[src/rtl/mem_arbiter.sv]
// Round-robin arbiter for the single-port 256x8 memory, with bulk clear.
// Ports: clk/reset1; req_* (NREQ requesters, packed addr/wdata), rsp_*
// (read return), clr_start/clr_busy, rd_wr1/addr1/wr_data1/rd_data1 (memory).
module mem_arbiter #(
  parameter int NREQ = 4,
  parameter int AW = 8,
  parameter int DW = 8,
  parameter logic [DW-1:0] CLR_VAL = 8'hFF,
  parameter int IW = $clog2(NREQ)
) (
  input  logic               clk,
  input  logic               reset1,
  input  logic [NREQ-1:0]    req_valid,
  output logic [NREQ-1:0]    req_ready,
  input  logic [NREQ-1:0]    req_rd_wr,
  input  logic [NREQ*AW-1:0] req_addr,
  input  logic [NREQ*DW-1:0] req_wdata,
  output logic               rsp_valid,
  output logic [IW-1:0]      rsp_id,
  output logic [DW-1:0]      rsp_data,
  input  logic               clr_start,
  output logic               clr_busy,
  output logic               rd_wr1,
  output logic [AW-1:0]      addr1,
  output logic [DW-1:0]      wr_data1,
  input  logic [DW-1:0]      rd_data1
);

  typedef enum logic {
    IDLE  = 1'b0,
    CLEAR = 1'b1
  } state_t;

  state_t        state;
  state_t        state_nx;
  logic [IW-1:0] ptr;
  logic [AW-1:0] cnt;
  logic          found;
  logic [IW-1:0] win;
  logic          go;
  logic          v1;
  logic          v2;
  logic [IW-1:0] id1;
  logic [IW-1:0] id2;

  logic [AW-1:0] addr_a [NREQ];
  logic [DW-1:0] wdata_a [NREQ];

  for (genvar i = 0; i < NREQ; i++) begin : g_unpack
    assign addr_a[i]  = req_addr[i*AW +: AW];
    assign wdata_a[i] = req_wdata[i*DW +: DW];
  end

  // Scan from ptr upward; descending loop so the nearest valid wins.
  always_comb begin : arb_search
    logic [IW-1:0] idx;
    idx   = '0;
    found = 1'b0;
    win   = '0;
    for (int k = NREQ - 1; k >= 0; k--) begin
      idx = IW'((int'(ptr) + k) % NREQ);
      if (req_valid[idx]) begin
        found = 1'b1;
        win   = idx;
      end
    end
  end

  // reset1 gates the grant so ready drops without waiting for an edge.
  assign go = found && (state == IDLE) && !clr_start && !reset1;

  always_comb begin
    req_ready = '0;
    if (go) req_ready[win] = 1'b1;
  end

  always_comb begin
    state_nx = state;
    unique case (state)
      IDLE:    if (clr_start) state_nx = CLEAR;
      CLEAR:   if (cnt == '1) state_nx = IDLE;
      default: state_nx = IDLE;
    endcase
  end

  always_ff @(posedge clk or posedge reset1) begin
    if (reset1) begin
      state    <= IDLE;
      ptr      <= '0;
      cnt      <= '0;
      rd_wr1   <= 1'b1;
      addr1    <= '0;
      wr_data1 <= '0;
      v1       <= 1'b0;
      v2       <= 1'b0;
      id1      <= '0;
      id2      <= '0;
    end else begin
      state <= state_nx;
      v1    <= go && req_rd_wr[win];
      id1   <= win;
      v2    <= v1;
      id2   <= id1;
      if (state == CLEAR) begin
        rd_wr1   <= 1'b0;
        addr1    <= cnt;
        wr_data1 <= CLR_VAL;
        cnt      <= cnt + 1'b1;
      end else if (go) begin
        rd_wr1   <= req_rd_wr[win];
        addr1    <= addr_a[win];
        wr_data1 <= wdata_a[win];
        ptr      <= (win == IW'(NREQ - 1)) ? '0 : win + 1'b1;
      end else begin
        // Idle cycles park the port on a read so nothing gets written.
        rd_wr1 <= 1'b1;
        if (clr_start) cnt <= '0;
      end
    end
  end

  assign rsp_valid = v2;
  assign rsp_id    = id2;
  assign rsp_data  = rd_data1;
  assign clr_busy  = (state == CLEAR);

endmodule

[config.mk]
export PLATFORM = asap7
export DESIGN_NAME = mem_arbiter
export DESIGN_NICKNAME = d
export VERILOG_FILES = /design/src/rtl/mem_arbiter.sv
export SDC_FILE = /design/constraint.sdc
export NUM_CORES = 1
export LEC_CHECK = 0
export CAP_MARGIN = 25
export CORE_MARGIN = 1.5
export CORE_UTILIZATION = 44
export CORNER = BC
export DETAILED_ROUTE_END_ITERATION = 10
export DONT_BUFFER_PORTS = 1
export PLACE_DENSITY = 0.69
export SYNTH_ARGS = -nofsm -noshare
export SYNTH_HDL_FRONTEND = slang
export SYNTH_SLANG_ARGS = --single-unit
[constraint.sdc]
# times in ps, capacitances in fF
create_clock -name clk -period 490 [get_ports clk]
set_input_delay 49 -clock clk [delete_from_list [all_inputs] [get_ports clk]]
set_output_delay 49 -clock clk [all_outputs]
set_load 2 [all_outputs]
[asap7_excerpts/config.mk]
# Some lines of asap7/config.mk
# A value set with ?= is a default, which the design's own settings replace.
export DONT_USE_CELLS          = *x1p*_ASAP7* *xp*_ASAP7*
export DONT_USE_CELLS          += SDF* ICG*
export IO_PLACER_H             ?= M4
export IO_PLACER_V             ?= M5
export MIN_ROUTING_LAYER       ?= M2
export MIN_CLK_ROUTING_LAYER   ?= M4
export MAX_ROUTING_LAYER       ?= M7
[asap7_excerpts/tech.lef]
# Some lines of asap7/lef/asap7_tech_1x_201209.lef
LAYER M2
  TYPE ROUTING ;
  DIRECTION HORIZONTAL ;
  WIDTH 0.018 ;
  PITCH 0.045 0.036 ;
END M2
LAYER M3
  TYPE ROUTING ;
  DIRECTION VERTICAL ;
  PITCH 0.036 ;
  WIDTH 0.018 ;
END M3
LAYER M4
  TYPE ROUTING ;
  DIRECTION HORIZONTAL ;
  PITCH 0.048 ;
  WIDTH 0.024 ;
END M4
LAYER M5
  TYPE ROUTING ;
  DIRECTION VERTICAL ;
  PITCH 0.048 ;
  WIDTH 0.024 ;
END M5
LAYER M6
  TYPE ROUTING ;
  DIRECTION HORIZONTAL ;
  PITCH 0.064 ;
  WIDTH 0.032 ;
END M6
LAYER M7
  TYPE ROUTING ;
  DIRECTION VERTICAL ;
  PITCH 0.064 ;
  WIDTH 0.032 ;
  TYPE ROUTING ;
  DIRECTION VERTICAL ;
END M7
# Some lines of asap7/lef/asap7sc7p5t_28_R_1x_220121a.lef
SITE asap7sc7p5t
  CLASS CORE ;
  SIZE 0.054 BY 0.270 ;
END asap7sc7p5t
[asap7_excerpts/setRC.tcl]
# Some lines of asap7/setRC.tcl
# kohm/um and fF/um, for estimates until the routed wires are extracted.
set_layer_rc -layer M2 -resistance 4.62311E-02 -capacitance 1.84542E-01
set_layer_rc -layer M3 -resistance 3.63251E-02 -capacitance 1.53955E-01
set_layer_rc -layer M4 -resistance 2.03083E-02 -capacitance 1.89434E-01
set_layer_rc -layer M5 -resistance 1.93005E-02 -capacitance 1.71593E-01
set_layer_rc -layer M6 -resistance 1.18619E-02 -capacitance 1.76146E-01
set_layer_rc -layer M7 -resistance 1.25311E-02 -capacitance 1.47030E-01
set_wire_rc -signal -resistance 3.23151E-02 -capacitance 1.73323E-01
set_wire_rc -clock -resistance 5.13971E-02 -capacitance 1.44549E-01
[asap7_excerpts/cells.lib]
/* Excerpt of the cell library that the flow read, with its values unchanged. It holds, for a
   selection of cell families, the type with the most total area after synthesis of the first run.
   It also covers part of the worst setup path after synthesis of the first run. Delay tables are
   given for some arcs of that path, cut to the rows and columns near its slews and loads. Further
   tables are examples, with their first few index points only. All files have the units and
   conditions of the first. Other cells, attributes and tables are omitted. */
/* asap7/lib/NLDM/asap7sc7p5t_INVBUF_RVT_FF_nldm_220122.lib.gz */
library (asap7sc7p5t_INVBUF_RVT_FF_nldm_211120) {
  delay_model : table_lookup;
  capacitive_load_unit (1,ff);
  leakage_power_unit : "1pW";
  time_unit : "1ps";
  voltage_unit : "1V";
  nom_temperature : 0;
  nom_voltage : 0.77;
  operating_conditions (PVT_0P77V_0C) {
    process : 1;
    temperature : 0;
    voltage : 0.77;
  }
  lu_table_template (delay_template_7x7_x1) {
    variable_1 : input_net_transition;
    variable_2 : total_output_net_capacitance;
  }
  cell (BUFx2_ASAP7_75t_R) {
    area : 0.0729;
    leakage_power () {
      value : 86.9786;
    }
    pin (Y) {
      direction : output;
      function : "A";
      max_capacitance : 92.16;
      timing () {
        related_pin : "A";
        timing_sense : positive_unate;
        timing_type : combinational;
        cell_rise (delay_template_7x7_x1) {
          index_1 ("5, 10, 20");
          index_2 ("5.76, 11.52, 23.04");
          values ( \
            "19.2469, 27.0069, 42.2618", \
            "20.7855, 28.5441, 43.7948", \
            "23.4934, 31.2509, 46.5124" \
          );
        }
      }
    }
    pin (A) {
      direction : input;
      capacitance : 0.577042;
      rise_capacitance : 0.577042;
      fall_capacitance : 0.576706;
    }
  }
  cell (INVx1_ASAP7_75t_R) {
    area : 0.04374;
    leakage_power () {
      value : 32.6162;
    }
    pin (Y) {
      direction : output;
      function : "!A";
      max_capacitance : 46.08;
      timing () {
        related_pin : "A";
        timing_sense : negative_unate;
        timing_type : combinational;
        cell_rise (delay_template_7x7_x1) {
          index_1 ("5, 10, 20");
          index_2 ("23.04, 46.08");
          values ( \
            "63.8098, 124.057", \
            "65.3812, 125.717", \
            "68.7532, 129.057" \
          );
        }
      }
    }
    pin (A) {
      direction : input;
      capacitance : 0.683716;
      rise_capacitance : 0.683678;
      fall_capacitance : 0.683716;
    }
  }
}
/* asap7/lib/NLDM/asap7sc7p5t_SIMPLE_RVT_FF_nldm_211120.lib.gz */
library (asap7sc7p5t_SIMPLE_RVT_FF_nldm_250407) {
  lu_table_template (delay_template_7x7) {
    variable_1 : input_net_transition;
    variable_2 : total_output_net_capacitance;
  }
  cell (AND2x2_ASAP7_75t_R) {
    area : 0.08748;
    pin (Y) {
      direction : output;
      function : "(A * B)";
      max_capacitance : 92.16;
      timing () {
        related_pin : "B";
        timing_sense : positive_unate;
        timing_type : combinational;
        cell_rise (delay_template_7x7) {
          index_1 ("10, 20, 40");
          index_2 ("1.44, 2.88, 5.76");
          values ( \
            "16.0074, 18.5079, 22.8394", \
            "18.674, 21.1732, 25.5252", \
            "22.2, 24.7497, 29.1523" \
          );
        }
      }
    }
    pin (A) {
      direction : input;
      capacitance : 0.565527;
      rise_capacitance : 0.565527;
      fall_capacitance : 0.554236;
    }
    pin (B) {
      direction : input;
      capacitance : 0.577011;
      rise_capacitance : 0.576139;
      fall_capacitance : 0.577011;
    }
  }
  cell (AND3x1_ASAP7_75t_R) {
    area : 0.08748;
    cell_leakage_power : 64.4823;
    leakage_power () {
      value : 64.4823;
    }
    pin (Y) {
      direction : output;
      function : "(A * B * C)";
      max_capacitance : 46.08;
      timing () {
        related_pin : "B";
        timing_sense : positive_unate;
        timing_type : combinational;
        cell_rise (delay_template_7x7) {
          index_1 ("80, 160, 320");
          index_2 ("1.44, 2.88, 5.76");
          values ( \
            "28.9676, 33.5729, 41.7565", \
            "34.6854, 39.4779, 47.7063", \
            "42.629, 47.7858, 56.3258" \
          );
        }
      }
      timing () {
        related_pin : "C";
        timing_sense : positive_unate;
        timing_type : combinational;
        cell_rise (delay_template_7x7) {
          index_1 ("20, 40");
          index_2 ("0.72, 1.44, 2.88, 5.76");
          values ( \
            "19.0026, 21.6116, 26.0782, 34.0846", \
            "20.7297, 23.4116, 27.9541, 36.0842" \
          );
        }
      }
    }
    pin (A) {
      direction : input;
      capacitance : 0.653322;
      rise_capacitance : 0.652422;
      fall_capacitance : 0.653322;
    }
    pin (B) {
      direction : input;
      capacitance : 0.612447;
      rise_capacitance : 0.612447;
      fall_capacitance : 0.601276;
    }
    pin (C) {
      direction : input;
      capacitance : 0.645417;
      rise_capacitance : 0.645417;
      fall_capacitance : 0.633478;
    }
  }
  cell (OR4x1_ASAP7_75t_R) {
    area : 0.10206;
    cell_leakage_power : 68.2901;
    leakage_power () {
      value : 68.2901;
    }
    pin (Y) {
      direction : output;
      function : "(A) + (B) + (C) + (D)";
      max_capacitance : 46.08;
    }
    pin (A) {
      direction : input;
      capacitance : 0.65693;
      rise_capacitance : 0.65693;
      fall_capacitance : 0.65538;
    }
    pin (B) {
      direction : input;
      capacitance : 0.613645;
      rise_capacitance : 0.602144;
      fall_capacitance : 0.613645;
    }
    pin (C) {
      direction : input;
      capacitance : 0.612334;
      rise_capacitance : 0.599666;
      fall_capacitance : 0.612334;
    }
    pin (D) {
      direction : input;
      capacitance : 0.630443;
      rise_capacitance : 0.61667;
      fall_capacitance : 0.630443;
    }
  }
}
/* asap7/lib/NLDM/asap7sc7p5t_SEQ_RVT_FF_nldm_220123.lib */
library (asap7sc7p5t_SEQ_RVT_FF_nldm_220123) {
  power_lut_template (passive_power_template_7x1) {
    variable_1 : input_transition_time;
  }
  cell (DFFASRHQNx1_ASAP7_75t_R) {
    area : 0.37908;
    leakage_power () {
      value : 190.671;
    }
    pin (QN) {
      direction : output;
      function : "IQN";
      max_capacitance : 46.08;
    }
    pin (CLK) {
      direction : input;
      capacitance : 0.503152;
      rise_capacitance : 0.503152;
      fall_capacitance : 0.502958;
      internal_power () {
        when : "(!D * !RESETN * !SETN * !QN)";
        rise_power (passive_power_template_7x1) {
          index_1 ("5, 10");
          values ( \
            "0.3345, 0.32966" \
          );
        }
      }
    }
    pin (D) {
      direction : input;
      capacitance : 0.623429;
      rise_capacitance : 0.623429;
      fall_capacitance : 0.620511;
    }
    pin (RESETN) {
      direction : input;
      capacitance : 0.802909;
      rise_capacitance : 0.802909;
      fall_capacitance : 0.800303;
    }
    pin (SETN) {
      direction : input;
      capacitance : 1.16446;
      rise_capacitance : 1.16211;
      fall_capacitance : 1.16446;
    }
    ff (IQN,IQNN) {
      clear : "!SETN";
      clocked_on : "CLK";
      next_state : "!D";
      preset : "!RESETN";
    }
  }
}
======== Word-level counts from Yosys, hierarchy flattened ========
Index checks and enable logic that the tools add are counted.
Widths: inputs -> output; s select.
storage, ports and cells
  register bits ........................... 34
  input port bits ......................... 83
  output and inout port bits .............. 33
  logic and storage cells ................. 78
cells by class
  add/sub/neg operators ................... 5
  $lt $le $gt $ge ......................... 7
  equal/unequal tests ..................... 3
  multiplexer cells ....................... 40
  bitwise operators ....................... 2
  reductions and logical operators ........ 11
operators by type and width
  operator             number
  $mux 8               11
  $bmux 8 s2           2
  $lt 2x3->1 const B   5
  $mux 1               14
  $bmux 1 s2           5
  $mux 2               5
  $add 8x1->8 const B  1
  $eq 8x8->1 const B   1
  $logic_and 1x1->1    5
  $add 2x1->2 const B  2
  $add 2x2->2 const B  2
  $mux 4               1
  $reduce_and 2->1     2
  $reduce_bool 2->1    2
  $ge 3x3->1 const B   1
  $not 2->3            1
  $demux 1 s2          1
  $eq 2x2->1 const B   1
  $ge 2x1->1 const B   1
  $logic_not 1->1      2
  $ne 2x2->1 const B   1
  $pmux 1 s2           1
  $not 1->1            1

======== Depth between registers and ports, before layout ========
Gate-level depths: netlist of the first run.
  word-level depth ........................ 13
  gate-level depth with buffers ........... 9
  mapped depth without buffers ............ 7

======== Least setup slack after synthesis of the first run ========
No wires, ideal clock.
  kind .................................... input -> output
  start ................................... input reset1
  end ..................................... output req_ready[0]
  arrival time ............................ 231.6 ps
  required time ........................... 441.0 ps
  setup slack ............................. 209.4 ps
  cell stages on the path ................. 5
  path buffers ............................ 1
  path through ............................ INVx1 AND3x1 AND2x2 BUFx2 AND3x1
between the ends
  word-level cells in the longest chain between the ends .. 3
ends and longest elaborated chain
  what                       line  RTL
  from (decl)                12    input logic reset1,
  $logic_not 1->1 (no line)  n/a
  $logic_and 1x1->1          70    assign go = found && (state == IDLE) && !clr_start && !reset1;
  $mux 4                     74    if (go) req_ready[win] = 1'b1;
  to (decl)                  14    output logic [NREQ-1:0] req_ready,
Every way passes these cells.

======== Final worst setup path of the first run ========
  start ................................... register state, in the netlist clr_busy
  end ..................................... register addr1[5]
between the ends
  word-level cells in the longest chain between the ends .. 5
ends and longest elaborated chain
  what                             line  RTL
  from (decl)                      34    state_t state;
  from (signal assigned)           99    state <= state_nx;
  $not 1->1 (no line)              n/a
  $logic_and 1x1->1 (3 in series)  70
  $reduce_bool 2->1 (no line)      n/a
  to (signal assigned)             106   addr1 <= cnt;
  to (signal assigned)             111   addr1 <= addr_a[win];
  to (decl)                        24    output logic [AW-1:0] addr1,
Several ways; a longest one is shown, not always the timed one.
A chain may end at the register's enable or synchronous reset.

======== The excerpt's cells in the synthesized netlist of the first run ========
cells by type
  library cell                   number  total area (µm²)
  DFFASRHQNx1                    34      12.889
  AND3x1                         88      7.698
  OR4x1                          19      1.939
  INVx1                          43      1.881
  BUFx2                          22      1.604
  AND2x2                         4       0.350
  types not in the excerpt (20)  76      8.136
  total                          286     34.496

======== Worst setup path after synthesis of the first run, arc by arc ========
No wires, ideal clock.
launch
  kind .................................... input -> output
  arrival at the input port ............... 49.0 ps
arcs
  library cell  pins    transitions   input slew (ps)  load (fF)  cell delay (ps)  arrival at the output (ps)
  INVx1         A -> Y  fall -> rise  0.0              28.27      75.9             124.9
  AND3x1        B -> Y  rise -> rise  168.6            3.51       41.7             166.6
  AND2x2        B -> Y  rise -> rise  27.2             1.72       20.4             187.0
  BUFx2         A -> Y  rise -> rise  9.7              6.10       21.2             208.2
  AND3x1        C -> Y  rise -> rise  21.0             2.00       23.4             231.6
at the end point
  arrival time ............................ 231.6 ps
  required time ........................... 441.0 ps
  setup slack ............................. 209.4 ps

==> run metrics, run 1 <==
worst flop-to-flop path startpoint=clr_busy; crit start category=flip-flop; share of layout cells above drive strength 1=12.0%; leading cell types in the layout, fill and taps excluded=AND3x1, INVx1, DFFASRHQNx1, TIEHIx1, OR4x1; Yosys reg bits=34; I/O Buffers=0; R2R cell count=3; Detailed Route WL=817 um; vias in the first global route=2401; Syn Area/Cell=0.121 um^2; cell count after synthesis=286; Placement Rows=32; Initial Util=45.4%; min Tclk post-route=290 ps; vias per inst=7.07; Die X-Extent=11.9 um; final setup skew=2.58 ps; Finished Core Util=47.2%; Synth Cell Area=34.5 um^2; ant diodes=0; post-synthesis async set-or-reset flop share=100%; Congestion Overflow GR=0; clk sinks=34; post-synth cell types=26; wire per inst=2.25 um; CTS tree=done; Worst EP required=514 ps; hold endpoint=cnt[3]; worst hold path class=input port to flip-flop; hpwl dp=624 um; core area=76.0 um^2; M3 wire len=335 um; Worst-path clk slew=21 ps; M4 Wirelength=137 um; worst hold start=clr_start; RR Endpoint=addr1[5]; setup bufs post-CTS=0; Crit. End Element=flip-flop; Leak=18.8 nW; RSZ-0062 raised after global routing=false; worst setup path category=flip-flop to flip-flop; slowest CP cell=DFFASRHQNx1; most common cell after layout, fill and taps aside=AND3x1; PD cells=9200 nW/um^2; Area growth, synth to finish=3.97%; DRT iter0 DRCs=99; Critical Path Fanout Max=32; Arr. time, crit path=313 ps; R2R setup slack=200 ps; CTS Hold Bufs=0; Slew headroom=42.2%; slowest stage delay, CP=113 ps; post-cts resize count=0; worst slew pin tran=185 ps; first-pass GRT wire length=1220 um; fmax=3450 MHz; Pins Over Slew Limit=0; GRT Total Usage=6.96%; Primary FF master, synth=DFFASRHQNx1; Max Cap Viol=0; total vias in the final route=2566; status=completed; largest net degree at the start of global routing=39; Die H=11.9 um; Pre-antenna DRT Iters=4; Clk Latency, worst-skew pair=37 ps; Ports=116; clock buffer depth=2; post-route antenna net violation count=0; Die Area=141 um^2; number of buffers created by CTS=5; final setup violation count=0; highest ir drop seen on vdd=2090 uV; Critical Path, Cell by Cell=NAND2x1 > AND3x1 > AO221x1; hold path depth=2; fin crit share=59.1%; final net count=382; Root Driver=BUFx2; length of routed wiring on M2=262 um; final setup TNS=0 ps; htree depth=2; sequential area share after synthesis=37.4%; Hold Vio Cnt, Final=0; DRC viols=0; Yosys warnings=1; GPL Wtd Cong=0.545
==> kinds of logic after synthesis <==
| logic type | count (synthesis) | synth area share (%) |
|---|---|---|
| AND/OR/NAND/NOR | 126 | 32.8 |
| buffers and inverters | 76 | 13.9 |
| AO/OA/AOI/OAI | 48 | 15.4 |
| flip-flops | 34 | 37.4 |
| XOR/XNOR | 1 | 0.465 |
| other | 1 | 0.127 |
==> worst max-delay path, delay by kind of cell, from the launching register on <==
family	cells	cell delay, ps
DFF	1	113
AOI/OAI and AO/OA	1	16
and+or+nand+nor	2	135
==> flip-flops by register name (all words and copies together) (netlist names) <==
name	count
addr1	8
cnt	8
wr_data1	8
id1	2
ptr	2
rsp_id	2
clr_busy	1
rd_wr1	1
rsp_valid	1
v1	1
==> routing by layer <==
metal  vias to the layer above  global-route usage, %  part of all wire [%]
M1                         967                      -                     -
M2                        1319                   14.1                    32
M3                         205                   12.2                    41
M4                          73                   4.83                    17
M5                           2                   3.61                    10
M6                           0                 0.0454                     0
M7                           -                      0                     0
==> synth_stat cells, types with 2 or more instances <==
master / count / share of area [%]
AND2x2: 4 / 1.0
AND3x1: 88 / 22
AO21x1: 14 / 3.6
AO221x1: 6 / 2.5
AOI211x1: 2 / 1.0
BUFx12f: 2 / 1.5
BUFx2: 22 / 4.6
BUFx3: 5 / 1.3
DFFASRHQNx1: 34 / 37
INVx1: 43 / 5.5
INVx2: 2 / 0.34
NAND2x1: 5 / 1.3
NOR2x1: 5 / 1.3
OA21x2: 15 / 4.4
OAI21x1: 6 / 2.0
OAI22x1: 2 / 0.85
OR2x2: 2 / 0.51
OR3x1: 3 / 0.76
OR4x1: 19 / 5.6
==> power by group <==
part	total (mW)	internal [mW]	switching (mW)	leakage [nW]
clock	0.0514	0.0190	0.0324	0.304
combinational	0.129	0.0578	0.0708	14.5
sequential	0.150	0.128	0.0224	4.03
total	0.330	0.204	0.126	18.8
==> cell type report <==
cell class | count | area (um^2)
Tie cell | 34 | 1.49
Inverter | 46 | 2.07
Timing Repair Buffer | 3 | 0.262
Tap cell | 64 | 1.87
Clock buffer | 7 | 0.510
Sequential cell | 34 | 12.9
Fill cell | 422 | 40.2
Multi-Input combinational cell | 175 | 16.8
==> how the worst max path moves through the flow <==
stage | from | end | slack (ps) | cells past startpoint
floorplan | reset1 | req_ready[0] | 209 | 5
global placement | clr_busy | addr1[2] | 211 | 3
detailed placement | clr_busy | addr1[5] | 211 | 3
CTS | ptr[1] | req_ready[3] | 206 | 5
global route | clr_busy | addr1[2] | 187 | 3
finish | clr_busy | addr1[5] | 200 | 3
==> per-stage QoR <==
stage,hold slack [ps],cells,total power [mW],setup WS [ps],cell area (um^2)
6_report,20.1,363,0.330,200,35.9
5_1_grt,18.1,363,0.343,187,35.9
4_1_cts,18.0,363,0.332,206,35.9
3_5_place_dp,31.4,356,0.282,211,35.4
3_3_place_gp,31.1,356,0.281,211,35.4
2_1_floorplan,30.8,319,0.280,209,35.9
Note: power is estimated with default switching activity, not from simulation.
==> run 2, diff against run 1 <==
==> constraint.sdc (replaced) <==
# times in ps, capacitances in fF
create_clock -name clk -period 300 [get_ports clk]
set_input_delay 30 -clock clk [delete_from_list [all_inputs] [get_ports clk]]
set_output_delay 30 -clock clk [all_outputs]
set_load 2 [all_outputs]
==> run 2 against run 1 <==
Clock power increased by 140%. Die area stayed put. Worst hold slack worse by 18 ps. Non-clock buffer count up 4. Critical path type is now flip-flop to output pin. Critical endpoint is now req_ready[3]. Largest cell class unchanged. Largest power group unchanged.
==> run metrics, run 2 (synthesized netlist as in run 1, its figures left out) <==
final setup skew=2.86 ps (was 2.58 ps); crit start category=flip-flop (unchanged); Top delay family on crit path=compound AO/OA/AOI/OAI gates (was simple AND/OR/NAND/NOR gates); setup bufs post-CTS=0 (unchanged); DRT iter0 DRCs=72 (was 99); Ports=116 (unchanged); core area=76.0 um^2 (unchanged); Arr. time, crit path=252 ps (was 313 ps); Max Cap Viol=0 (unchanged); slowest CP cell=DFFASRHQNx1 (unchanged); Clk Latency, worst-skew pair=37 ps (about the same); htree depth=2 (unchanged); Placement Rows=32 (unchanged); status=completed (unchanged); total vias in the final route=2691 (was 2566); worst slew pin tran=98.5 ps (was 185 ps); R2R cell count=6 (was 3); DRC viols=0 (unchanged); Critical Path Fanout Max=38 (was 32); Top Registers=addr1 x8, cnt x8, wr_data1 x8 (unchanged); Die X-Extent=11.9 um (unchanged); Initial Util=45.4% (unchanged); CTS tree=done (unchanged); number of buffers created by CTS=5 (unchanged); Worst-path clk slew=24 ps (was 21 ps); hpwl dp=660 um (was 624 um); first-pass GRT wire length=1300 um (was 1220 um); clock buffer depth=2 (unchanged); final net count=386 (was 382); hold path depth=2 (unchanged); final setup violation count=0 (unchanged); placed cell count=359 (was 356); GPL Wtd Cong=0.563 (was 0.545); Pins Over Slew Limit=0 (unchanged); Detailed Route WL=869 um (was 817 um); Buf+Inv Stages, Crit Path=1 (was 0); Congestion Overflow GR=0 (unchanged); post-route antenna net violation count=0 (unchanged); ant diodes=0 (unchanged); GRT Total Usage=7.38% (was 6.96%); most common cell after layout, fill and taps aside=AND3x1 (unchanged); slowest stage delay, CP=53 ps (was 113 ps); Hold Vio Cnt, Final=0 (unchanged); wire per inst=2.36 um (was 2.25 um); Critical Path, Cell by Cell=AO21x1 > NAND2x1 > OAI21x1 > INVx3 > AND3x1 (was NAND2x1 > AND3x1 > AO221x1); post-cts resize count=0 (unchanged); Worst path depth=5 (was 3); RSZ-0062 raised after global routing=false (unchanged); Pre-antenna DRT Iters=4 (unchanged); Leak=19.5 nW (was 18.8 nW); Root Driver=BUFx2 (unchanged); Finished Core Util=48.0% (was 47.2%); share of layout cells above drive strength 1=13.5% (was 12.0%); Hold Slack=2.10 ps (was 20.1 ps); fmax=3540 MHz; Worst EP required=270 ps (was 514 ps); I/O Buffers=0 (unchanged); worst hold path class=input port to flip-flop (unchanged); highest ir drop seen on vdd=3310 uV (was 2090 uV); leading cell types in the layout, fill and taps excluded=AND3x1, INVx1, DFFASRHQNx1, TIEHIx1, OR4x1 (unchanged); filler cell count=440 (was 422); Crit. End Element=output pin (was flip-flop); clk sinks=34 (unchanged); min Tclk post-route=282 ps; final setup TNS=0 ps (unchanged); PD cells=15800 nW/um^2 (was 9200 nW/um^2); Die H=11.9 um (unchanged); Die Area=141 um^2 (unchanged); largest net degree at the start of global routing=39 (unchanged); Area growth, synth to finish=5.92% (was 3.97%); Final Non-Filler Cells=368 (was 363); Slew headroom=69.2% (was 42.2%); vias per inst=7.31 (was 7.07); worst setup path category=flip-flop to output pin (was flip-flop to flip-flop); vias in the first global route=2471 (was 2401); fin crit share=94.0%
## run 2: metrics by stage
step	instance area (um^2)	total power, mW	setup WS, ps
after floorplan	35.9	0.457	53.8
after global placement	35.6	0.459	57.7
after detailed placement	35.6	0.461	55.7
after CTS	36.5	0.580	27.3
after global routing	36.5	0.598	11.9
final	36.5	0.578	17.9
## run 2: path summary, 6_finish.rpt
path | startpoint | to | slack (ps)
setup / recovery | ptr[0] | req_ready[3] | 18
hold / removal | clr_start | cnt[6] | 2
setup reg to reg | ptr[1] | addr1[1] | 40
hold reg to reg | v1 | rsp_valid | 31
max in group asynchronous | reset1 | rd_wr1 | 251
min in group asynchronous | reset1 | clr_busy | 8
## run 2: worst reg2reg max path: stages (launching register included)
cell and delay (ps):
DFFASRHQNx1 55, OA211x2 30, OAI21x1 42, INVx3 44, AND3x1 43, OR4x1 28, AO21x1 16
## run 2: per-layer routing
layer,up-vias,routed length (um),GRT usage [%],share of wire (%)
M1,976,-,-,-
M2,1419,293,15.4,34
M3,218,348,12.7,40
M4,72,133,4.51,15
M5,4,92,4.05,11
M6,2,0,0.0454,0
M7,-,1,0,0.12
## run 2: layout make-up
class                           count  area (um^2)  area share, %
Tap cell                           64         1.87           5.11
Multi-Input combinational cell    175         16.8           45.9
Tie cell                           34         1.49           4.07
Timing Repair Buffer                7        0.598           1.64
Inverter                           46         2.07           5.67
Clock buffer                        8        0.846           2.31
Sequential cell                    34         12.9           35.3
## run 2: report_power, final
group          internal [mW]  leakage [nW]  switching, mW  total (mW)
clock                 0.0640         0.641         0.0573       0.121
combinational         0.0947          14.9          0.117       0.212
sequential             0.208          4.03         0.0363       0.245
total                  0.367          19.5          0.211       0.578
## run 2: timing repair
item / in CTS / in global routing
endpoints found under the hold margin: 1 / 0
hold buffers: 1 / 0
setup endpoints to repair: 0 / 0
==> run 3, diff against run 2 <==
--- a/config.mk
+++ b/config.mk
@@ -7,11 +7,11 @@
 export LEC_CHECK = 0
 export CAP_MARGIN = 25
 export CORE_MARGIN = 1.5
-export CORE_UTILIZATION = 44
+export CORE_UTILIZATION = 60
 export CORNER = BC
 export DETAILED_ROUTE_END_ITERATION = 10
 export DONT_BUFFER_PORTS = 1
-export PLACE_DENSITY = 0.69
+export PLACE_DENSITY = 0.86
 export SYNTH_ARGS = -nofsm -noshare
 export SYNTH_HDL_FRONTEND = slang
 export SYNTH_SLANG_ARGS = --single-unit
==> run 3 against run 2 <==
Clock skew is 0.43 ps higher. Combinational power hardly changed. Worst setup slack gained 15 ps. Global-route usage is 1.2 points higher. Worst hold slack lost 0.52 ps. Critical path depth unchanged. Design area is 2.2% lower. Cell count fell by 3.5%. Via count is 3.3% higher.
==> run metrics, run 3 (synthesized netlist as in run 1, its figures left out) <==
status=completed (unchanged); hpwl dp=628 um (was 660 um); Pre-antenna DRT Iters=4 (unchanged); number of buffers created by CTS=5 (unchanged); Hold Slack=1.57 ps (was 2.10 ps); wire per inst=2.29 um (was 2.36 um); post-cts resize count=0 (unchanged); core area=55.1 um^2 (was 76.0 um^2); leading cell types in the layout, fill and taps excluded=AND3x1, INVx1, DFFASRHQNx1, TIEHIx1, OR4x1 (unchanged); RSZ-0062 raised after global routing=false (unchanged); Max Cap Viol=0 (unchanged); DRC viols=0 (unchanged); share of layout cells above drive strength 1=12.6% (was 13.5%); Top Registers=addr1 x8, cnt x8, wr_data1 x8 (unchanged); Finished Core Util=64.8% (was 48.0%); Placement Rows=27 (was 32); register area=12.9 um^2 (unchanged); fin crit share=88.9% (was 94.0%); Crit. End Element=output pin (unchanged); M3 Use GR=13.9% (was 12.7%); Multi-input gate area=16.8 um^2 (unchanged); Ports=116 (unchanged); worst slew pin tran=142 ps (was 98.5 ps); most common cell after layout, fill and taps aside=AND3x1 (unchanged); final net count=384 (was 386); Critical Path, Cell by Cell=AND2x2 > AO21x1 > AO221x1 > INVx2 > AND3x1 (was AO21x1 > NAND2x1 > OAI21x1 > INVx3 > AND3x1); GRT Max-Usage Layer=M2 (unchanged); Die H=10.6 um (was 11.9 um); Pins Over Slew Limit=0 (unchanged); Top delay family on crit path=simple AND/OR/NAND/NOR gates (was compound AO/OA/AOI/OAI gates); fmax=3750 MHz (was 3540 MHz); Slew headroom=55.7% (was 69.2%); Hold Vio Cnt, Final=0 (unchanged); vias per inst=7.83 (was 7.31); M2 Use GR=18.0% (was 15.4%); post-route antenna net violation count=0 (unchanged); Area growth, synth to finish=3.59% (was 5.92%); Setup WS post-layout=33.3 ps (was 17.9 ps); filler cell count=317 (was 440); worst setup path category=flip-flop to output pin (unchanged); crit start category=flip-flop (unchanged); Worst EP required=270 ps (about the same); Die Area=112 um^2 (was 141 um^2); clock buffer depth=2 (unchanged); I/O Buffers=0 (unchanged); final setup skew=3.30 ps (was 2.86 ps); htree depth=2 (unchanged); Arr. time, crit path=237 ps (was 252 ps); vias in the first global route=2353 (was 2471); highest ir drop seen on vdd=4280 uV (was 3310 uV); Buf+Inv Stages, Crit Path=1 (unchanged); slowest CP cell=DFFASRHQNx1 (unchanged); final setup TNS=0 ps (unchanged); pre-CTS WS=73.5 ps (was 55.7 ps); Leak=18.9 nW (was 19.5 nW); clk sinks=34 (unchanged); Critical Path Fanout Max=37 (was 38); Die X-Extent=10.6 um (was 11.9 um); Worst-path clk slew=23 ps (was 24 ps); Initial Util=62.6% (was 45.4%); Clk Latency, worst-skew pair=38 ps (was 37 ps); Final Non-Filler Cells=355 (was 368); first-pass GRT wire length=1220 um (was 1300 um); PD cells=15200 nW/um^2 (was 15800 nW/um^2); GRT Total Usage=8.57% (was 7.38%); total vias in the final route=2781 (was 2691); worst hold path class=input port to flip-flop (unchanged); slowest stage delay, CP=54 ps (was 53 ps); grt M4 use=6.64% (was 4.51%); Detailed Route WL=814 um (was 869 um); largest net degree at the start of global routing=39 (unchanged); placed cell count=347 (was 359); Root Driver=BUFx2 (unchanged); ant diodes=0 (unchanged); final setup violation count=0 (unchanged); min Tclk post-route=267 ps (was 282 ps); CTS tree=done (unchanged); Congestion Overflow GR=0 (unchanged); GPL Wtd Cong=0.556 (was 0.563); DRT iter0 DRCs=95 (was 72)
## run 3: worst paths after layout
kind                            from            to  slack [ps]  cells after the start
setup reg to reg              ptr[1]      addr1[7]          64                      7
hold / removal             clr_start        cnt[4]           2                      2
max in group asynchronous     reset1        rd_wr1         252                      2
setup / recovery              ptr[1]  req_ready[3]          33                      5
hold reg to reg               id1[0]     rsp_id[0]          29                      1
min in group asynchronous     reset1        cnt[1]           2                      2
## run 3: timing repair
| action | in CTS | in global routing |
|---|---|---|
| setup buffers | 0 | 0 |
| hold buffers | 0 | 1 |
| hold endpoints to repair | 0 | 1 |
## run 3: power by group
| group | switching (mW) | total [mW] | internal [mW] |
|---|---|---|---|
| sequential | 0.0372 | 0.246 | 0.209 |
| combinational | 0.118 | 0.213 | 0.0946 |
| clock | 0.0543 | 0.0853 | 0.0310 |
## run 3: cell type report
type	count	area share [%]
Multi-Input combinational cell	175	47.0
Clock buffer	7	1.43
Timing Repair Buffer	5	1.18
Inverter	46	5.79
Tie cell	34	4.16
Tap cell	54	4.41
Sequential cell	34	36.1
## run 3: layer usage
| layer | share of wire [%] | up-vias | wire (um) |
|---|---|---|---|
| M1 | - | 971 | - |
| M2 | 31 | 1432 | 251 |
| M3 | 40 | 317 | 325 |
| M4 | 21 | 61 | 175 |
| M5 | 7.6 | 0 | 62 |
| M6 | 0 | 0 | 0 |
| M7 | 0 | - | 0 |
## run 3: metrics by stage
step	instance area, um^2	power [mW]
6_report	35.7	0.544
5_1_grt	35.7	0.560
4_1_cts	35.7	0.542
3_5_place_dp	35.2	0.461
3_3_place_gp	35.2	0.457
2_1_floorplan	35.9	0.457
